===== src/rtl/pulse_stretcher.sv =====
// ---------------------------------------------------------------------------
// pulse_stretcher
//
// Purpose:
//   Turns single-cycle event pulses into a level that is held for a
//   programmable number of clock cycles. After each stretched pulse the block
//   forces a low hold-off gap, and it marks the end of each pulse with a
//   one-cycle done strobe.
//
// Parameters:
//   WIDTH    bit width of the length input and the remaining down-counter
//   HOLDOFF  cycles the output stays low after a pulse before a new trigger
//            is accepted (0 is legal)
//
// Ports:
//   clock      system clock, all state changes on its rising edge
//   reset_n    asynchronous active-low reset
//   trigger    request to start a pulse, sampled on the rising clock edge
//   length     pulse duration in cycles, sampled only when a trigger is taken
//   level_out  stretched output level
//   busy       high while a pulse or its hold-off gap is in progress
//   done       one-cycle strobe that follows the last high cycle of a pulse
//   remaining  high cycles still to go including the current one, else 0
//
// Optional feature:
//   Define PULSE_STRETCHER_RETRIGGER_EN to let a trigger during an active
//   pulse reload the counter, which extends the pulse with no done strobe for
//   the truncated part. Without it, triggers during a pulse are ignored.
// ---------------------------------------------------------------------------
module pulse_stretcher #(
  parameter int WIDTH   = 24,
  parameter int HOLDOFF = 2
) (
  input  logic             clock,
  input  logic             reset_n,
  input  logic             trigger,
  input  logic [WIDTH-1:0] length,
  output logic             level_out,
  output logic             busy,
  output logic             done,
  output logic [WIDTH-1:0] remaining
);

  // The hold-off counter only needs to hold the value HOLDOFF; keep it at
  // least one bit wide so that HOLDOFF of 0 or 1 still elaborates.
  localparam int HOLD_W = (HOLDOFF > 1) ? $clog2(HOLDOFF + 1) : 1;

  typedef enum logic [1:0] {
    ST_IDLE,
    ST_ACTIVE,
    ST_HOLDOFF
  } state_t;

  state_t            state;
  logic [HOLD_W-1:0] hold_count;
  logic              accept;

  // A trigger carrying a zero length is not a request for a pulse at all.
  assign accept = trigger && (length != '0);

  // Single state machine. Every output is a register, so nothing on the
  // input side reaches an output within the same cycle. done defaults low
  // each cycle so it can only ever be a one-cycle strobe.
  always_ff @(posedge clock or negedge reset_n) begin
    if (!reset_n) begin
      state      <= ST_IDLE;
      level_out  <= 1'b0;
      busy       <= 1'b0;
      done       <= 1'b0;
      remaining  <= '0;
      hold_count <= '0;
    end else begin
      done <= 1'b0;
      case (state)
        ST_IDLE: begin
          if (accept) begin
            state     <= ST_ACTIVE;
            remaining <= length;
            level_out <= 1'b1;
            busy      <= 1'b1;
          end
        end

        ST_ACTIVE: begin
          // With retriggering enabled a fresh request outranks the end of
          // the pulse, even on the final high cycle.
`ifdef PULSE_STRETCHER_RETRIGGER_EN
          if (accept) begin
            remaining <= length;
          end else
`endif
          // The "<= 1" test also stops the counter at 0 so it never wraps.
          if (remaining <= WIDTH'(1)) begin
            level_out <= 1'b0;
            remaining <= '0;
            done      <= 1'b1;
            if (HOLDOFF > 0) begin
              state      <= ST_HOLDOFF;
              hold_count <= HOLD_W'(HOLDOFF);
              busy       <= 1'b1;
            end else begin
              // The trigger on this final edge is not taken; the earliest
              // restart is the next edge, leaving one low cycle with done.
              state <= ST_IDLE;
              busy  <= 1'b0;
            end
          end else begin
            remaining <= remaining - WIDTH'(1);
          end
        end

        ST_HOLDOFF: begin
          // Triggers are dropped here rather than queued.
          if (hold_count <= HOLD_W'(1)) begin
            state      <= ST_IDLE;
            busy       <= 1'b0;
            hold_count <= '0;
          end else begin
            hold_count <= hold_count - HOLD_W'(1);
          end
        end

        default: begin
          state      <= ST_IDLE;
          level_out  <= 1'b0;
          busy       <= 1'b0;
          remaining  <= '0;
          hold_count <= '0;
        end
      endcase
    end
  end

endmodule

===== config.mk =====
export PLATFORM = ihp-sg13g2
export DESIGN_NAME = pulse_stretcher
export DESIGN_NICKNAME = d
export VERILOG_FILES = /design/src/rtl/pulse_stretcher.sv
export SDC_FILE = /design/constraint.sdc
export NUM_CORES = 1
export LEC_CHECK = 0
export BUFFER_PORTS_ARGS = -buffer_cell sg13g2_buf_4
export CORE_MARGIN = 20
export CORE_UTILIZATION = 58
export CTS_BUF_LIST = sg13g2_buf_16
export DETAILED_ROUTE_END_ITERATION = 7
export PLACE_DENSITY = 0.87
export SYNTH_ARGS = -nofsm -noshare
export SYNTH_HDL_FRONTEND = slang
export SYNTH_SLANG_ARGS = --single-unit

===== constraint.sdc =====
create_clock -name clock -period 3.6 [get_ports clock]
set_input_delay 0.36 -clock clock [delete_from_list [all_inputs] [get_ports clock]]
set_output_delay 0.36 -clock clock [all_outputs]
set_load 0.1 [all_outputs]

===== ihp-sg13g2_excerpts/config.mk =====
# Excerpt of ihp-sg13g2/config.mk
# A value set with ?= is a default, which the design's own settings replace.
export DONT_USE_CELLS += \
sg13g2_lgcp_1 \
sg13g2_sighold \
sg13g2_slgcp_1 \
sg13g2_dfrbp_2
export IO_PLACER_V ?= Metal2
export IO_PLACER_H ?= Metal3
export MIN_ROUTING_LAYER    ?= Metal2
export MAX_ROUTING_LAYER    ?= Metal5

===== ihp-sg13g2_excerpts/tech.lef =====
# Excerpt of ihp-sg13g2/lef/sg13g2_tech.lef
LAYER Metal2
  TYPE ROUTING ;
  DIRECTION VERTICAL ;
  PITCH 0.48 ;
  WIDTH 0.20 ;
END Metal2
LAYER Metal3
  TYPE ROUTING ;
  DIRECTION HORIZONTAL ;
  PITCH 0.42 ;
  WIDTH 0.20 ;
END Metal3
LAYER Metal4
  TYPE ROUTING ;
  DIRECTION VERTICAL ;
  PITCH 0.48 ;
  WIDTH 0.20 ;
END Metal4
LAYER Metal5
  TYPE ROUTING ;
  DIRECTION HORIZONTAL ;
  PITCH 0.42 ;
  WIDTH 0.20 ;
END Metal5
# Excerpt of ihp-sg13g2/lef/sg13g2_stdcell.lef
SITE CoreSite
  CLASS CORE ;
  SIZE 0.48 BY 3.78 ;
END CoreSite

===== ihp-sg13g2_excerpts/setRC.tcl =====
# Excerpt of ihp-sg13g2/setRC.tcl
# Resistance in kohm and capacitance in pF, per um of wire. Final timing uses extracted values instead.
set_layer_rc -layer Metal2 -resistance 2.53519E-03 -capacitance 1.69121E-04
set_layer_rc -layer Metal3 -resistance 1.54329E-03 -capacitance 1.82832E-04
set_layer_rc -layer Metal4 -resistance 6.31424E-04 -capacitance 1.66454E-04
set_layer_rc -layer Metal5 -resistance 6.84051E-04 -capacitance 8.57431E-05
set_wire_rc -signal -resistance 2.07259E-03 -capacitance 1.73072E-04
set_wire_rc -clock -resistance 2.48603E-03 -capacitance 1.44812E-04

===== ihp-sg13g2_excerpts/cells.lib =====
/* Parts of the Liberty data used for synthesis and timing (excerpt, values as in the source). It
   holds, for a selection of cell families, the type with the most total area after synthesis of the
   first run. Some cells of the worst setup path after synthesis of the first run are included. Some
   of that path's arcs have their delay table, in full. Of an arc's conditions, only those that set
   its delay on the path are kept. The other tables are samples, cut to their first index points.
   Everything else is left out. */
/* ihp-sg13g2/lib/sg13g2_stdcell_typ_1p20V_25C.lib */
library (sg13g2_stdcell_typ_1p20V_25C) {
  delay_model : table_lookup;
  capacitive_load_unit (1,pf);
  leakage_power_unit : "1pW";
  time_unit : "1ns";
  voltage_unit : "1V";
  nom_temperature : 25;
  nom_voltage : 1.2;
  operating_conditions (sg13g2_stdcell_typ_1p20V_25C) {
    process : 1;
    temperature : 25;
    voltage : 1.2;
  }
  power_lut_template (POWER_7x7ds1) {
    variable_1 : input_transition_time;
    variable_2 : total_output_net_capacitance;
  }
  lu_table_template (TIMING_DELAY_7x7ds1) {
    variable_1 : input_net_transition;
    variable_2 : total_output_net_capacitance;
  }
  power_lut_template (passive_POWER_7x1ds1) {
    variable_1 : input_transition_time;
  }
  cell (sg13g2_a21o_2) {
    area : 14.5152;
    pin (X) {
      direction : "output";
      function : "((A1*A2)+B1)";
      max_capacitance : 0.6;
      timing () {
        related_pin : "A1";
        timing_sense : positive_unate;
        timing_type : combinational;
        when : "!B1";
        cell_rise (TIMING_DELAY_7x7ds1) {
          index_1 ("0.0186, 0.0966, 0.174, 0.3294, 0.6408, 1.263, 2.5074");
          index_2 ("0.001, 0.0468, 0.078, 0.1296, 0.216, 0.36, 0.6");
          values ( \
            "0.086373, 0.163742, 0.207895, 0.279991, 0.399906, 0.599456, 0.931695", \
            "0.124011, 0.201969, 0.246074, 0.318142, 0.438135, 0.637688, 0.96962", \
            "0.15128, 0.230672, 0.274911, 0.34687, 0.466813, 0.66628, 0.998691", \
            "0.191153, 0.274413, 0.318119, 0.390122, 0.510228, 0.709647, 1.04166", \
            "0.247527, 0.33768, 0.38157, 0.453184, 0.572455, 0.771803, 1.10415", \
            "0.322095, 0.427355, 0.471834, 0.543066, 0.661194, 0.859911, 1.19127", \
            "0.417201, 0.544428, 0.592825, 0.664228, 0.783333, 0.980771, 1.31165" \
          );
        }
      }
    }
    pin (A1) {
      direction : "input";
      capacitance : 0.00289873;
      rise_capacitance : 0.00286464;
      fall_capacitance : 0.00293283;
    }
    pin (A2) {
      direction : "input";
      capacitance : 0.00289238;
      rise_capacitance : 0.00291945;
      fall_capacitance : 0.00286531;
    }
    pin (B1) {
      direction : "input";
      capacitance : 0.00274853;
      rise_capacitance : 0.00279527;
      fall_capacitance : 0.00270179;
    }
  }
  cell (sg13g2_a22oi_1) {
    area : 10.8486;
    cell_leakage_power : 138.865;
    pin (Y) {
      direction : "output";
      function : "!((A1*A2)+(B1*B2))";
      max_capacitance : 0.3;
    }
    pin (A1) {
      direction : "input";
      capacitance : 0.00310361;
      rise_capacitance : 0.00308057;
      fall_capacitance : 0.00312665;
    }
    pin (A2) {
      direction : "input";
      capacitance : 0.00309569;
      rise_capacitance : 0.00314706;
      fall_capacitance : 0.00304433;
    }
    pin (B1) {
      direction : "input";
      capacitance : 0.00303787;
      rise_capacitance : 0.00317505;
      fall_capacitance : 0.0029007;
    }
    pin (B2) {
      direction : "input";
      capacitance : 0.00301539;
      rise_capacitance : 0.00307879;
      fall_capacitance : 0.002952;
    }
  }
  cell (sg13g2_buf_8) {
    area : 23.5872;
    pin (X) {
      direction : "output";
      function : "A";
      max_capacitance : 2.4;
      timing () {
        related_pin : "A";
        timing_sense : positive_unate;
        timing_type : combinational;
        cell_rise (TIMING_DELAY_7x7ds1) {
          index_1 ("0.0186, 0.0966, 0.174, 0.3294, 0.6408, 1.263, 2.5074");
          index_2 ("0.001, 0.1872, 0.312, 0.5184, 0.864, 1.44, 2.4");
          values ( \
            "0.0558704, 0.128711, 0.172578, 0.244419, 0.365035, 0.565099, 0.898737", \
            "0.0936785, 0.167695, 0.211413, 0.283443, 0.403843, 0.604508, 0.938082", \
            "0.118276, 0.194256, 0.23788, 0.309986, 0.430223, 0.630608, 0.964049", \
            "0.153844, 0.234287, 0.277558, 0.348997, 0.468887, 0.668695, 1.00243", \
            "0.202884, 0.292883, 0.335451, 0.406911, 0.526009, 0.725633, 1.05896", \
            "0.269509, 0.377137, 0.419155, 0.489546, 0.608051, 0.806617, 1.13888", \
            "0.359444, 0.487487, 0.536873, 0.606497, 0.725066, 0.923544, 1.25452" \
          );
        }
      }
    }
    pin (A) {
      direction : "input";
      capacitance : 0.00856578;
      rise_capacitance : 0.00870885;
      fall_capacitance : 0.00842272;
    }
  }
  cell (sg13g2_dfrbpq_1) {
    area : 48.9888;
    cell_leakage_power : 510.516;
    pin (Q) {
      direction : "output";
      function : "IQ";
      max_capacitance : 0.3;
    }
    pin (CLK) {
      direction : "input";
      capacitance : 0.00276968;
      rise_capacitance : 0.00296935;
      fall_capacitance : 0.00253673;
      internal_power () {
        rise_power (passive_POWER_7x1ds1) {
          index_1 ("0.0186, 0.0966");
          values ( \
            "0.0110468, 0.0106605" \
          );
        }
      }
    }
    pin (D) {
      direction : "input";
      capacitance : 0.00141962;
      rise_capacitance : 0.00140953;
      fall_capacitance : 0.00142972;
    }
    pin (RESET_B) {
      direction : "input";
      capacitance : 0.00508666;
      rise_capacitance : 0.00509659;
      fall_capacitance : 0.00507838;
    }
    ff (IQ,IQN) {
      clear : "RESET_B'";
      clocked_on : "CLK";
      next_state : "D";
    }
  }
  cell (sg13g2_nor2_1) {
    area : 7.2576;
    cell_leakage_power : 82.9235;
    pin (Y) {
      direction : "output";
      function : "!(A+B)";
      max_capacitance : 0.3;
    }
    pin (A) {
      direction : "input";
      capacitance : 0.00304068;
      rise_capacitance : 0.00301218;
      fall_capacitance : 0.00306918;
    }
    pin (B) {
      direction : "input";
      capacitance : 0.00291906;
      rise_capacitance : 0.00299277;
      fall_capacitance : 0.00284534;
    }
  }
  cell (sg13g2_o21ai_1) {
    area : 9.072;
    cell_leakage_power : 126.64;
    pin (Y) {
      direction : "output";
      function : "!((A1+A2)*B1)";
      max_capacitance : 0.3;
      internal_power () {
        related_pin : "B1";
        rise_power (POWER_7x7ds1) {
          index_1 ("0.0186, 0.0966, 0.174");
          index_2 ("0.001, 0.0234, 0.039");
          values ( \
            "0.00172614, 0.00224959, 0.00224182", \
            "0.00156982, 0.00200902, 0.00204874", \
            "0.00172095, 0.00186158, 0.00200056" \
          );
        }
      }
    }
    pin (A1) {
      direction : "input";
      capacitance : 0.00337155;
      rise_capacitance : 0.00346418;
      fall_capacitance : 0.00327892;
    }
    pin (A2) {
      direction : "input";
      capacitance : 0.0033406;
      rise_capacitance : 0.00352754;
      fall_capacitance : 0.00315366;
    }
    pin (B1) {
      direction : "input";
      capacitance : 0.00320963;
      rise_capacitance : 0.00329962;
      fall_capacitance : 0.00311964;
    }
  }
}

======== The excerpt's cells in the synthesized netlist of the first run ========
instances and area
  cell                           count  total area (µm²)
  dfrbpq_1                       31     1,518.7
  o21ai_1                        43     390.1
  a22oi_1                        18     195.3
  nor2_1                         26     188.7
  buf_8                          5      117.9
  a21o_2                         1      14.5
  types not in the excerpt (23)  109    1,034.2
  all cells                      233    3,459.4

======== Worst setup path after synthesis of the first run, arc by arc ========
OpenSTA, ideal clock, no wires.
launch
  path type ............................... reg-to-reg
  clock arrival at the launching flip-flop .. 0.0000 ns
arc by arc
  cell      pins      transitions   slew at the input (ns)  fanout  load capacitance (pF)  arc delay (ns)
  dfrbpq_1  CLK to Q  rise to fall  0.0000                  5       0.1173                 0.4079
  nor4_2    B to Y    fall to rise  0.3590                  4       0.0119                 0.2455
  and4_1    B to X    rise to rise  0.1975                  4       0.0141                 0.2360
  a21o_2    A1 to X   rise to rise  0.0834                  3       0.0209                 0.1514
  buf_8     A to X    rise to rise  0.0601                  10      0.0304                 0.0876
  a21oi_1   B1 to Y   rise to fall  0.0304                  1       0.0032                 0.0309
  o21ai_1   A2 to Y   fall to rise  0.0684                  1       0.0033                 0.0939
  o21ai_1   B1 to Y   rise to fall  0.0780                  1       0.0014                 0.0485
at the end point
  arrival ................................. 1.3017 ns
  data required time ...................... 3.4766 ns
  path slack .............................. 2.1750 ns

==> metrics.md, run 1 <==
| Metric | Value |
|---|---|
| Status | complete, no violations |
| Ys flop type | dfrbpq_1 |
| Fin crit period | about 1.6 ns |
| PostCTS Resize Cnt | 0 |
| Boundary Pins | between 50 and 60 |
| GRT Total Usage | between 8 and 9% |
| Worst EP arrival | 1.65 ns |
| Pins Over Slew Limit | 0 |
| First-pass GRT wire length | about 13000 microns |
| Hold Crit Class | register to register |
| Initial antenna violation count | 0 |
| Worst-Margin Slew | roughly 0.31 ns |
| CTS Buf Count | 9 |
| Crit-path cells | nor4_1, and3_1, a21o_2, buf_1, buf_1, nor2_1, o21ai_1, o21ai_1 |
| RSZ-0062 raised after global routing | no |
| Crit start category | register |
| Worst Reg-to-Reg Cells | 8 |
| Relative slew slack | just under 90% |
| Largest net degree at the start of global routing | 9 |
| Die height | about 120 microns |
| WS Path Type | register to register |
| Final number of setup-violating endpoints | 0 |
| Total wire length | between 8000 and 9000 microns |
| Max-fanout violation count | 0 |
| Drt pass-1 iters | 4 |
| Final period utilization | 45.1% |
| # hold bufs at CTS | 0 |
| Antenna diodes | 0 |
| CTS H-Tree Depth | 3 |
| Synthesized area | approximately 0.0035 sq mm |
| Area contributors post-synth | dfrbpq_1 44%, o21ai_1 11%, a22oi_1 5.6% |
| Final #Nets | approximately 330 |
| Max Freq | between 0.6 and 0.7 GHz |
| Worst skew pair latency | between 0.15 and 0.2 ns |
| # DRC | 0 |
| Clk sinks | 31 |
| Cell with the most instances after synthesis | o21ai_1 |
| Layout Utilization | 83.4% |
| Synth unique cells | 29 |
| Worst EP required | roughly 3.6 ns |
| Max cap viols | 0 |
| Clk buf depth | 2 |
| Pre-CTS WS | 1.87 ns |
| CTS tree | done |
| Worst ir drop on vdd | 1840 uV |
| Synth Warn # | 1 |
| Synthesis-stage register bit count | 31 |
| Via/cell ratio | around 6.7 |
| Post-synth top area share | about 44% |
| Post-DRT Antenna Nets | 0 |
| Worst setup margin | between 1.5 and 2 ns |
| Clock skew | 0.00217 ns |
| WL/cell | 27.1 microns |
| Row count | 19 |
| Initial Utilization | approximately 63% |
| CP endpoint kind | register |
| Chip width | around 120 microns |
| CP peak stage delay | 0.30 ns |
| WHS Path Cells | 2 |
| Cell taking the most area after synthesis | dfrbpq_1 |
| Synthesized Nets | 260 |
| I/O Buffers | between 50 and 60 |
| Cells after synthesis | around 230 |
| GP Congestion | between 0.5 and 0.6 |
| Well Taps | 0 |
| CTS root buf | buf_16 |
| Avg Cell Area, Syn | 14.9 sq um |
| DRT iter0 DRCs | 149 |
| Share of cells above drive strength 1 | about a quarter |
| CTS clk-pin slew, worst paths | 0.02 ns |
| Fin. Hold Viols | 0 |
| Critical path peak fanout | 7 |
| Dpl cells | 293 |
| Area grow syn2layout | 33.0% |
| Leak | about 96 nW |
| Final Non-Filler Cells | just over 300 |
| Core footprint | ~0.0055 sq mm |
| Setup Fix Bufs, Post-CTS | 0 |
| Vias | ~2000 |
| Setup TNS | 0 ns |
| Post-synthesis sequential area ratio | 43.9% |
| Commonest cells post-synth | 43 x o21ai_1, 31 x dfrbpq_1, 26 x nor2_1 |
| CP max-delay cell | nor4_1 |
| Fillers | 218 |
| Power Density | 209 mW/mm^2 |
| Vias in the first global route | ~2000 |
| Grt ovf | 0 |
| Post-detail-place hpwl | 6460 microns |
| Power, Total | 0.000962 W |
| Die area | 0.0137 sq mm |
[routing by layer]
metal   vias to the layer above  track usage [%]  routed length (microns)
Metal5                        -                0                        5
Metal4                        2                0                      501
Metal3                       97             13.5                     3600
Metal2                      915             21.8                     4100
Metal1                     1005                -                        -
[path summary, 6_finish.rpt]
kind	slack (ns)	from	to
max reg2reg	1.98	remaining[11]$_DFFE_PN0P_	remaining[5]$_DFFE_PN0P_
min in group asynchronous	0.42	reset_n	remaining[21]$_DFFE_PN0P_
max	1.98	remaining[11]$_DFFE_PN0P_	remaining[5]$_DFFE_PN0P_
max in group asynchronous	2.54	reset_n	remaining[11]$_DFFE_PN0P_
min	0.30	busy$_DFFE_PN0P_	busy$_DFFE_PN0P_
min reg2reg	0.30	busy$_DFFE_PN0P_	busy$_DFFE_PN0P_
[cell type report]
cell class / count / area (sq um) / share of cell area, %
sequential: 31 / 1520 / 33.0
clock inverter: 1 / 5.44 / 0.118
timing repair buffer: 72 / 907 / 19.7
inverter: 12 / 65.3 / 1.42
clock buffer: 9 / 408 / 8.87
multi-input combinational: 178 / 1700 / 36.9
[logic make-up (layout without fill, tap and decap cells)]
| logic type | Yosys count | count (layout) | synth area share (%) |
|---|---|---|---|
| buf+inv | 24 | 94 | 7.08 |
| simple gates | 99 | 99 | 26.6 |
| compound gates | 79 | 79 | 22.4 |
| flops | 31 | 31 | 43.9 |
[through the flow]
stage,area (sq um),hold WS [ns]
finish,4600,0.299
floorplan,3460,0.274
CTS,4600,0.303
detailed placement,4190,0.292
global placement,4190,0.280
global route,4600,0.316
[placed cells by master, fill, tap and decap left out, drive strengths merged]
master  synthesis  routed
dfrbpq         31      31
a21o            2       2
nor4           13      13
nand4           3       3
or2             3       3
nor3            6       6
a21oi          14      14
and4            2       2
buf            12      81
or4             1       1
inv            12      13
nor2           28      28
o21ai          43      43
nor2b           2       2
nand2b         10      10
nand2          20      20
and2            7       7
a22oi          18      18
and3            1       1
nand3           3       3
a221oi          2       2
[worst max-delay path, delay by kind of cell (launching register included)]
family / cells / cell delay [ns]
buf+inv: 2 / 0.32
flops: 1 / 0.20
compound gates: 3 / 0.35
simple gates: 3 / 0.61
[registers in the layout, indices dropped and copies added (netlist names)]
signal	flops
level_out	1
remaining	24
state	2
busy	1
hold_count	2
done	1
[power by group]
| group | internal (W) | total, W | switching (W) |
|---|---|---|---|
| logic | 0.0000143 | 0.0000249 | 0.0000106 |
| clock network | 0.000363 | 0.000487 | 0.000124 |
| registers | 0.000449 | 0.000449 | 0 |
| total | 0.000827 | 0.000962 | 0.000135 |
(Power assumes the default switching activity.)
==> run 2: changes to the inputs <==
--- a/config.mk
+++ b/config.mk
@@ -7,10 +7,10 @@
 export LEC_CHECK = 0
 export BUFFER_PORTS_ARGS = -buffer_cell sg13g2_buf_4
 export CORE_MARGIN = 20
-export CORE_UTILIZATION = 58
+export CORE_UTILIZATION = 54
 export CTS_BUF_LIST = sg13g2_buf_16
 export DETAILED_ROUTE_END_ITERATION = 7
-export PLACE_DENSITY = 0.87
+export PLACE_DENSITY = 0.81
 export SYNTH_ARGS = -nofsm -noshare
 export SYNTH_HDL_FRONTEND = slang
 export SYNTH_SLANG_ARGS = --single-unit
==> constraint.sdc (replaced) <==
create_clock -name clock -period 1.6 [get_ports clock]
set_input_delay 0.16 -clock clock [delete_from_list [all_inputs] [get_ports clock]]
set_output_delay 0.16 -clock clock [all_outputs]
set_load 0.1 [all_outputs]
==> run 2 against run 1 <==
Against the previous run: worst setup slack lost 1.8 ns; final cell count up 1.3%; worst hold slack worse by 0.13 ns.
==> metrics.md, run 2 (same netlist as run 1, synthesis figures left out) <==
| Metric | Value |
|---|---|
| Critical path peak fanout | 6 |
| Crit start category | register |
| Worst skew pair latency | 0.16 ns |
| Fin crit period | approximately 1.4 ns |
| Most frequent cells in the layout | 53 x buf_4, 43 x o21ai_1, 31 x dfrbpq_1, 26 x nor2_1, 19 x nand2_1 |
| Largest net degree at the start of global routing | 9 |
| CP max-delay cell | nor4_1 |
| I/O Buffers | 53 |
| CTS root buf | buf_16 |
| Power, Total | 0.00216 W |
| PostCTS Resize Cnt | 0 |
| Post-DRT Antenna Nets | 0 |
| Hold Crit Class | input port to register |
| Crit-path cells | nor4_1, and3_1, a21oi_2, buf_1, and2_1, a22oi_1, nand2_1 |
| Final #Nets | approximately 340 |
| CTS H-Tree Depth | 3 |
| Max-fanout violation count | 0 |
| Area grow syn2layout | 35.0% |
| Die area | approximately 0.014 sq mm |
| DRT iter0 DRCs | 142 |
| RSZ-0062 raised after global routing | no |
| Initial Utilization | ~57% |
| Largest regs | remaining x24, hold_count x2, state x2 |
| Clock skew | between 0.002 and 0.0025 ns |
| Grt ovf | 0 |
| CTS tree | done |
| Die height | 120 microns |
| Vias in the first global route | 2107 |
| CP peak stage delay | approximately 0.28 ns |
| GRT Total Usage | 8.52% |
| Clk buf depth | 2 |
| Worst EP arrival | 1.44 ns |
| Fin. Hold Viols | 0 |
| # hold bufs at CTS | 0 |
| Max Freq | just over 0.7 GHz |
| Final Non-Filler Cells | slightly above 300 |
| Total wire length | ~8400 microns |
| Dpl cells | approximately 300 |
| Max cap viols | 0 |
| Max reg flops | 24 |
| Post-detail-place hpwl | about 7000 microns |
| Share of cells above drive strength 1 | 25.4% |
| Final number of setup-violating endpoints | 0 |
| Boundary Pins | between 50 and 60 |
| Antenna diodes | 0 |
| Well Taps | 0 |
| Initial antenna violation count | 0 |
| Vias | 2008 |
| Worst EP required | roughly 1.6 ns |
| CTS Buf Count | 9 |
| Final period utilization | 88.4% |
| Power Density | 462 mW/mm^2 |
| Core footprint | 0.00602 sq mm |
| Row count | 20 |
| Reg with most FFs | remaining |
| Reg2Reg Setup Slack | between 0.15 and 0.2 ns |
| Worst-Margin Slew | approximately 0.28 ns |
| First-pass GRT wire length | ~13000 microns |
| Leak | between 100 and 150 nW |
| Setup Fix Bufs, Post-CTS | 0 |
| Status | complete, no violations |
| Most common cell after layout, fill and taps aside | buf_4 |
| Via/cell ratio | 6.54 |
| Drt pass-1 iters | 4 |
| WS Path Type | register to register |
| Setup TNS | 0 ns |
| CTS clk-pin slew, worst paths | about 0.020 ns |
| Relative slew slack | roughly 90% |
| CP endpoint kind | register |
| Pins Over Slew Limit | 0 |
| # DRC | 0 |
| GP Congestion | 0.522 |
| Worst ir drop on vdd | 3470 uV |
| WL/cell | approximately 27 microns |
| Chip width | between 100 and 150 microns |
| Clk sinks | 31 |
[run 2: final timing paths]
path                                              to  cells after the start                 startpoint
hold / removal             remaining[16]$_DFFE_PN0P_                      3                 length[16]
setup / recovery            remaining[7]$_DFFE_PN0P_                      7  remaining[11]$_DFFE_PN0P_
setup reg to reg            remaining[7]$_DFFE_PN0P_                      7  remaining[11]$_DFFE_PN0P_
hold reg to reg                level_out$_DFFE_PN0P_                      2      level_out$_DFFE_PN0P_
min in group asynchronous  hold_count[1]$_DFFE_PN0P_                      1                    reset_n
max in group asynchronous   remaining[8]$_DFFE_PN0P_                      2                    reset_n
[run 2: area by class of cell]
cell class                 count  area, sq um
timing repair buffer          76          976
sequential                    31         1520
clock inverter                 1         5.44
fill                         264         1350
multi-input combinational    178         1700
inverter                      12         65.3
clock buffer                   9          408
[run 2: worst max-delay path: cells and delay by family, from the launching register on]
kind	cells	cell delay, ns
simple gates	4	0.71
buf+inv	1	0.15
compound gates	2	0.20
flops	1	0.21
[run 2: routing by layer]
layer   part of all wire, %  wire length (microns)  GRT usage, %
Metal5                    0                      0             0
Metal4                  3.7                    310             0
Metal3                   48                   4030          14.0
Metal2                   48                   4070          21.0
[run 2: where the power goes]
group          internal [W]  switching, W  total [W]
Sequential          0.00101             0    0.00101
Combinational     0.0000321     0.0000240  0.0000562
Clock              0.000816      0.000273    0.00109
[run 2: stage by stage]
step / worst slack, ns / utilization, % / hold slack (ns) / cell area (sq um)
floorplan: 0.175 / - / 0.256 / 3460
global placement: 0.196 / 70.7 / 0.286 / 4260
detailed placement: 0.188 / 70.7 / 0.291 / 4260
CTS: 0.209 / 77.5 / 0.160 / 4670
global route: 0.0771 / 77.5 / 0.176 / 4670
finish: 0.185 / 77.5 / 0.174 / 4670
